[config.mk]
export PLATFORM = asap7
export DESIGN_NAME = axi_addr_ch_fifo
export DESIGN_NICKNAME = d
export VERILOG_FILES = /design/src/rtl/axi_addr_ch_fifo.sv
export SDC_FILE = /design/constraint.sdc
export NUM_CORES = 1
export LEC_CHECK = 0
export BUFFER_PORTS_ARGS = -buffer_cell BUFx4_ASAP7_75t_R
export CAP_MARGIN = 20
export CORE_MARGIN = 1.5
export CORE_UTILIZATION = 40
export CORNER = WC
export CTS_CLUSTER_DIAMETER = 10
export DETAILED_ROUTE_END_ITERATION = 12
export HOLD_SLACK_MARGIN = 3.0
export PLACE_DENSITY = 0.61
export SLEW_MARGIN = 20
export SYNTH_ARGS = -nofsm -noshare
export SYNTH_HDL_FRONTEND = slang
export SYNTH_SLANG_ARGS = --single-unit
[constraint.sdc]
# times in ps, capacitances in fF
create_clock -name iCLK -period 750 [get_ports iCLK]
set_input_delay 37.5 -clock iCLK [delete_from_list [all_inputs] [get_ports iCLK]]
set_output_delay 37.5 -clock iCLK [all_outputs]
set_load 0.5 [all_outputs]
[src/rtl/axi_addr_ch_fifo.sv]
// axi_addr_ch_fifo
// AXI4-Lite address-channel acceptor (one instance per AW or AR channel).
// Beats carrying address and prot are queued in a DEPTH-entry FIFO. The
// master can then issue back-to-back addresses while the register-file
// backend is still busy.
//
// Optional feature:
//     AXADR_ALIGN_CHK_EN  Defining this macro stores a per-entry
//                         misalignment flag (iADDR[1:0] != 0) and presents
//                         it on oERR. When the macro is undefined, oERR is
//                         tied to 0.
//
// Ports:
//     iCLK    in   clock, rising edge
//     iRSTN   in   asynchronous active-low reset
//     iADDR   in   AxADDR [ADDR_W-1:0]
//     iPROT   in   AxPROT [2:0]
//     iVALID  in   AxVALID
//     oREADY  out  AxREADY, registered
//     iBUSY   in   backend stall; blocks new accepts one cycle later
//     oVALID  out  head entry valid toward the backend
//     oADDR   out  head entry address
//     oPROT   out  head entry prot
//     oERR    out  head entry misalignment flag
//     iPOP    in   backend consumes the head entry
//     oLEVEL  out  occupancy, 0..DEPTH
module axi_addr_ch_fifo #(
    parameter int ADDR_W = 32,
    parameter int DEPTH  = 2,
    parameter int PTR_W  = $clog2(DEPTH)
) (
    input  logic              iCLK,
    input  logic              iRSTN,
    input  logic [ADDR_W-1:0] iADDR,
    input  logic [2:0]        iPROT,
    input  logic              iVALID,
    output logic              oREADY,
    input  logic              iBUSY,
    output logic              oVALID,
    output logic [ADDR_W-1:0] oADDR,
    output logic [2:0]        oPROT,
    output logic              oERR,
    input  logic              iPOP,
    output logic [PTR_W:0]    oLEVEL
);

    localparam logic [PTR_W:0] FULL_LEVEL = DEPTH[PTR_W:0];

    logic [ADDR_W-1:0] addr_mem [DEPTH];
    logic [2:0]        prot_mem [DEPTH];
    logic [PTR_W-1:0]  wr_ptr;
    logic [PTR_W-1:0]  rd_ptr;
    logic [PTR_W:0]    count;
    logic [PTR_W:0]    count_next;
    logic              ready_q;
    logic              push;
    logic              pop;

    // Push is qualified by the registered ready, so a full FIFO can never
    // be written. Pop is qualified by non-empty, so iPOP on an empty FIFO
    // is harmless.
    assign push       = iVALID & ready_q;
    assign pop        = iPOP & (count != '0);
    assign count_next = count + (PTR_W+1)'(push) - (PTR_W+1)'(pop);

    // The storage is reset as well. This makes the head outputs read 0
    // straight out of reset without a separate output register.
    always_ff @(posedge iCLK or negedge iRSTN) begin
        if (!iRSTN) begin
            for (int i = 0; i < DEPTH; i++) begin
                addr_mem[i] <= '0;
                prot_mem[i] <= '0;
            end
        end else if (push) begin
            addr_mem[wr_ptr] <= iADDR;
            prot_mem[wr_ptr] <= iPROT;
        end
    end

`ifdef AXADR_ALIGN_CHK_EN
    logic err_mem [DEPTH];

    always_ff @(posedge iCLK or negedge iRSTN) begin
        if (!iRSTN) begin
            for (int i = 0; i < DEPTH; i++) begin
                err_mem[i] <= 1'b0;
            end
        end else if (push) begin
            err_mem[wr_ptr] <= (iADDR[1:0] != 2'b00);
        end
    end

    assign oERR = err_mem[rd_ptr];
`else
    assign oERR = 1'b0;
`endif

    // Ready looks one cycle ahead at the post-update occupancy. It therefore
    // drops in the same edge that fills the FIFO, and iBUSY is seen one
    // cycle late.
    always_ff @(posedge iCLK or negedge iRSTN) begin
        if (!iRSTN) begin
            wr_ptr  <= '0;
            rd_ptr  <= '0;
            count   <= '0;
            ready_q <= 1'b1;
        end else begin
            if (push) begin
                wr_ptr <= wr_ptr + PTR_W'(1);
            end
            if (pop) begin
                rd_ptr <= rd_ptr + PTR_W'(1);
            end
            count   <= count_next;
            ready_q <= (count_next != FULL_LEVEL) & ~iBUSY;
        end
    end

    assign oREADY = ready_q;
    assign oVALID = (count != '0);
    assign oADDR  = addr_mem[rd_ptr];
    assign oPROT  = prot_mem[rd_ptr];
    assign oLEVEL = count;

endmodule

==> results.md, run 1 <==
* Outcome: finished clean
* Routability cong. at between 0.5 and 0.6
* Most frequent cells in the layout: 108 x NAND2x1, 87 x BUFx4, 75 x DFFASRHQNx1, 75 x TIEHIx1, 72 x OA21x2
* Io pins at 80
* Starting DRT DRC Count at between 90 and 100
* Critical path class: reg2out
* # fillers at 715
* Die extent in y at approximately 15 um
* Non-filler cells, final at between 600 and 700
* Share of cells above drive strength 1 at 0.397
* Grt total ovfl at 0
* Initial DRT Pass Iterations at 3
* Starting Density at 0.409
* GRT busiest layer: M2
* Final period util at 0.599
* CTS tree: done
* Largest net degree at the start of global routing at 46
* Nets at between 600 and 700
* Clock skew at just under 5 ps
* TritonCTS Buffers at 9
* Routed vias/inst at roughly 5.8
* Overall Power at between 400 and 500 uW
* Routing usage on M2 at 0.138
* Number of global-route vias before repair at approximately 3500
* Arr. time, crit path at approximately 410 ps
* Remaining antenna violation count after routing at 0
* Ys Warns at 1
* DRC violations left at 0
* Crit-path cells: BUFx3, NAND2x1, OA21x2, BUFx4
* Row count at between 40 and 50
* PD cells at ~6700 mW/mm^2
* Setup Buffers After CTS at 0
* Most common cell after layout, fill and taps aside: NAND2x1
* RSZ-0062 raised after global routing: no
* Die W at 14.8 um
* Crit start category: flop
* PortBufs at 78
* Final setup fails at 0
* Final Util at 0.527
* Root Driver: BUFx4
* DP Cell Count at around 600
* Peak supply drop at 2.07 mV
* FF/Latch Area at 28.4 um^2
* GRT M3 Usage at 0.115
* Fmax at 2230 MHz
* Post-synthesis sequential area ratio at 0.509
* Total Wirelength at between 1 and 1.5 mm
* Slew HR at 0.312
* Mean Syn Cell Area at 0.148 um^2
* Crit. End Element: output pin
* Global routing usage on M4 at 0.0249
* H-tree Lvls at 3
* Post-Synthesis Cells at 377
* Worst hold slack at around 13 ps
* Least-Margin Pin Slew at 220 ps
* Max FO, Critical Path at 45
* Max-cap violations at 0
* Fin Setup TNS at 0 ps
* Pleak at approximately 0.66 uW
* Post-route minimum period at roughly 450 ps
* Final Max Slew Viols at 0
* Fin. Hold Viols at 0
* N_diodes at 0
* First-pass GRT wire length at roughly 1.7 mm
* Hold Path Class: in2reg
* Cell area after synthesis at 55.9 um^2
* Total number of vias at between 3000 and 4000
* Biggest cell delay along the critical path at 99 ps
* Worst-path clk slew at about 32 ps
* Post-DR wirelength/cell at 1.62 um
* Core area at 137 um^2
* P&R area growth vs syn at 28.9%
* Synth unique cells at 20
* Maximum clock path buffer count at 2
* Critical Path RT at between 700 and 800 ps
* Multi-input gate area at between 20 and 25 um^2
* CTS Sinks at 75
* Cts repair resizes at 0
* Skew-Pair Late Insertion Delay at approximately 90 ps
* Worst path slowest cell: BUFx3
* HPWL Detailed at 734 um
* Hold-fix buffers at CTS at 37
* Full die area at about 220 um^2
* Total GRT Usage at 0.0618
* Yosys reg bits at 75
flip-flops by register name, indices dropped and copies added (netlist names):
register / cells
rd_ptr: 1
prot_mem: 6
wr_ptr: 1
oREADY: 1
addr_mem: 64
oLEVEL: 2
cell families after synthesis:
kind of cell | Yosys count | synth area share
flops | 75 | 0.509
buf+inv | 69 | 0.0848
other cells | 2 | 0.00157
compound gates | 109 | 0.208
xor+xnor | 4 | 0.0115
simple gates | 118 | 0.185
critical path, delay by kind of cell, from the launching register on:
family	cells	cell delay, ps
AOI/OAI and AO/OA	1	39
buffers and inverters	2	134
DFF	1	95
and+or+nand+nor	1	47
per-layer routing:
| layer | wire (um) | vias up |
|---|---|---|
| M7 | 0 | - |
| M6 | 0 | 0 |
| M5 | 52 | 0 |
| M4 | 92 | 50 |
| M3 | 486 | 161 |
| M2 | 420 | 2066 |
| M1 | - | 1471 |
power breakdown:
part | internal (uW) | switching [uW] | total (uW)
Sequential | 159 | 35.2 | 194
Clock | 23.3 | 28.0 | 51.3
Combinational | 147 | 87.7 | 236
Total | 329 | 151 | 481
path summary, 6_finish.rpt:
| kind | start | endpoint | slack [ps] | cells past startpoint |
|---|---|---|---|---|
| worst max-delay path | rd_ptr$_DFFE_PN0P_ | oADDR[2] | 301 | 4 |
| worst min-delay path | iPROT[0] | prot_mem[3]$_DFFE_PN0P_ | 13 | 4 |
| worst max register to register | wr_ptr$_DFFE_PN0P_ | addr_mem[4]$_DFFE_PN0P_ | 335 | 7 |
| worst min register to register | prot_mem[3]$_DFFE_PN0P_ | prot_mem[3]$_DFFE_PN0P_ | 84 | 1 |
| max in group asynchronous | iRSTN | addr_mem[28]$_DFFE_PN0P_ | 552 | 4 |
| min in group asynchronous | iRSTN | addr_mem[6]$_DFFE_PN0P_ | 21 | 3 |
synthesized netlist by cell type, drive strengths merged:
| library cell | n | area share |
|---|---|---|
| OAI21 | 34 | 0.071 |
| DFFASRHQN | 75 | 0.51 |
| TIELO | 1 | 0.00078 |
| NOR2 | 1 | 0.0016 |
| OA211 | 2 | 0.0042 |
| BUF | 27 | 0.051 |
| NAND2 | 108 | 0.17 |
| OA21 | 72 | 0.13 |
| AO21 | 1 | 0.0016 |
| OR2 | 1 | 0.0016 |
| OR3 | 4 | 0.0063 |
| AND2 | 3 | 0.0047 |
| TIEHI | 1 | 0.00078 |
| AND3 | 1 | 0.0016 |
| XNOR2 | 4 | 0.011 |
| INV | 42 | 0.034 |
per-stage QoR:
step	cell area [um^2]	worst slack, ps
5_1_grt	72.0	281
3_3_place_gp	67.3	287
3_5_place_dp	67.8	277
2_1_floorplan	59.1	440
4_1_cts	71.7	275
6_report	72.0	301
final cells by class:
| class | instances | area share |
|---|---|---|
| tap | 86 | 0.0348 |
| timing repair buffer | 128 | 0.167 |
| clock buffer | 12 | 0.0176 |
| tie | 76 | 0.0462 |
| sequential | 75 | 0.395 |
| multi-input combinational | 231 | 0.314 |
| inverter | 42 | 0.0261 |
Note: power is estimated with default switching activity, not from simulation.
==> run 2: changes to the inputs <==
==> constraint.sdc (replaced) <==
# times in ps, capacitances in fF
create_clock -name iCLK -period 430 [get_ports iCLK]
set_input_delay 21.5 -clock iCLK [delete_from_list [all_inputs] [get_ports iCLK]]
set_output_delay 21.5 -clock iCLK [all_outputs]
set_load 0.5 [all_outputs]
==> results.md, run 2 (same netlist as run 1, synthesis figures left out) <==
* Fin Setup TNS at 0 ps (unchanged)
* Clock skew at 5.48 ps (+0.613 ps)
* Core area at 137 um^2 (unchanged)
* Io pins at 80 (unchanged)
* DRC violations left at 0 (unchanged)
* PD cells at 11300 mW/mm^2 (+69%)
* Initial DRT Pass Iterations at 2 (-1)
* Top delay family on crit path: buffers and inverters
* Max FO, Critical Path at 29 (-36%)
* Crit start category: flop
* N_diodes at 0 (unchanged)
* PortBufs at 78 (unchanged)
* CTS tree: done
* Final setup fails at 0 (unchanged)
* H-tree Lvls at 3 (unchanged)
* Share of cells above drive strength 1 at 0.431 (+0.0343)
* Die extent in y at 14.8 um (unchanged)
* Total Wirelength at 1.04 mm (-1.0%)
* Biggest cell delay along the critical path at 102 ps (+3 ps)
* Root Driver: BUFx4
* Die W at 14.8 um (unchanged)
* Post-route minimum period at ~400 ps
* Crit-path cells: BUFx3, NAND2x1, OA21x2, BUFx4
* TritonCTS Buffers at 9 (unchanged)
* Most frequent cells in the layout: 108 x NAND2x1, 87 x BUFx4, 78 x BUFx2
* Total GRT Usage at 0.0614 (-0.000400)
* # fillers at 771 (+7.8%)
* Outcome: finished clean
* Remaining antenna violation count after routing at 0 (unchanged)
* Fmax at approximately 2500 MHz
* First-pass GRT wire length at 1.73 mm (+1.4%)
* Worst-path clk slew at 31 ps (about the same)
* Routed vias/inst at 5.67 (-1.7%)
* Pleak at 0.688 uW (+3.7%)
* Critical Path RT at 409 ps (-304 ps)
* Buf/Inv on CP at 2 (unchanged)
* Most common cell after layout, fill and taps aside: NAND2x1
* Number of global-route vias before repair at 3805 (+8.9%)
* Fin. Hold Viols at 0 (unchanged)
* Full die area at 220 um^2 (unchanged)
* Maximum clock path buffer count at 2 (unchanged)
* Row count at 43 (unchanged)
* Slew HR at 0.468 (+0.156)
* Skew-Pair Late Insertion Delay at 90 ps (about the same)
* Hold Path Class: in2reg
* Critical path class: reg2out
* Starting DRT DRC Count at 89 (-7.3%)
* CTS Sinks at 75 (unchanged)
* P&R area growth vs syn at 33.2%
* Post-DR wirelength/cell at 1.52 um (-6.0%)
* Max-cap violations at 0 (unchanged)
* Final period util at 0.940
* Starting Density at 0.409 (unchanged)
* Crit. End Element: output pin
* Top reg by flops: addr_mem
* Peak supply drop at 3.73 mV (+80%)
* Routability cong. at 0.514 (-0.60%)
* Largest net degree at the start of global routing at 46 (unchanged)
* Least-Margin Pin Slew at 170 ps (-49.9 ps)
* Nets at 636 (+5.5%)
* Worst path slowest cell: DFFASRHQNx1
* Final Max Slew Viols at 0 (unchanged)
* Number of flip-flops in the largest register at 64 (unchanged)
* Total number of vias at 3876 (+3.4%)
* Grt total ovfl at 0 (unchanged)
* Setup Buffers After CTS at 0 (unchanged)
* RSZ-0062 raised after global routing: no
* Arr. time, crit path at 383 ps (-29 ps)
* Non-filler cells, final at 684 (+5.2%)
* HPWL Detailed at 705 um (-4.0%)
* DP Cell Count at 595 (-0.50%)
## run 2: cell count changes in the layout (fill, tap and decap cells not counted), sizes merged
cell,delta
BUF,+34
## run 2: timing repair
action	CTS	global route
hold buffers	76	0
setup endpoints to repair	5	1
hold endpoints to repair	117	0
pin swaps	0	0
## run 2: through the flow
stage	worst slack [ps]	area [um^2]	power (uW)	hold slack (ps)	utilization
after floorplan	120	59.1	613	-21.3	-
after global placement	86.3	67.4	745	69.4	0.493
after detailed placement	82.5	67.4	749	68.8	0.493
after CTS	20.2	74.4	848	11.0	0.544
after global routing	6.58	74.4	878	7.65	0.544
final	26.0	74.4	838	15.5	0.544
## run 2: final timing paths
kind / from / end / slack (ps) / cells after the start
worst min register to register: addr_mem[57]$_DFFE_PN0P_ / addr_mem[57]$_DFFE_PN0P_ / 85 / 1
min in group asynchronous: iRSTN / oREADY$_DFF_PN1_ / 24 / 5
max in group asynchronous: iRSTN / addr_mem[20]$_DFFE_PN0P_ / 339 / 5
worst max register to register: wr_ptr$_DFFE_PN0P_ / prot_mem[1]$_DFFE_PN0P_ / 77 / 4
worst min-delay path: iPOP / rd_ptr$_DFFE_PN0P_ / 16 / 3
worst max-delay path: rd_ptr$_DFFE_PN0P_ / oADDR[22] / 26 / 4
## run 2: worst reg2reg max path, stage delays in order, from the launching register on
cell         delay (ps)
DFFASRHQNx1         107
OR3x1                57
BUFx3                72
NAND2x1              52
OA21x2               37
## run 2: metal layers
metal  part of all wire  wire (um)  vias up  GRT usage
M1                    -          -     1538          -
M2                 0.40        419     2132      0.133
M3                 0.47        485      155      0.119
M4                0.080         83       51     0.0225
M5                0.050         52        0     0.0279
M6                    0          0        0          0
M7                    0          0        -          0
## run 2: area by class of cell
class                      count  area [um^2]  share of cell area
sequential                    75         28.4               0.382
multi-input combinational    231         22.6               0.304
timing repair buffer         161         14.4               0.193
tie                           76         3.32              0.0447
tap                           86         2.51              0.0337
inverter                      42         1.88              0.0253
clock buffer                  13         1.31              0.0176
## run 2: report_power, final
| group | leakage, uW | switching [uW] | internal [uW] |
|---|---|---|---|
| clock | 0.0210 | 48.7 | 40.8 |
| sequential | 0.186 | 61.5 | 277 |
| combinational | 0.480 | 152 | 258 |
| total | 0.688 | 262 | 575 |
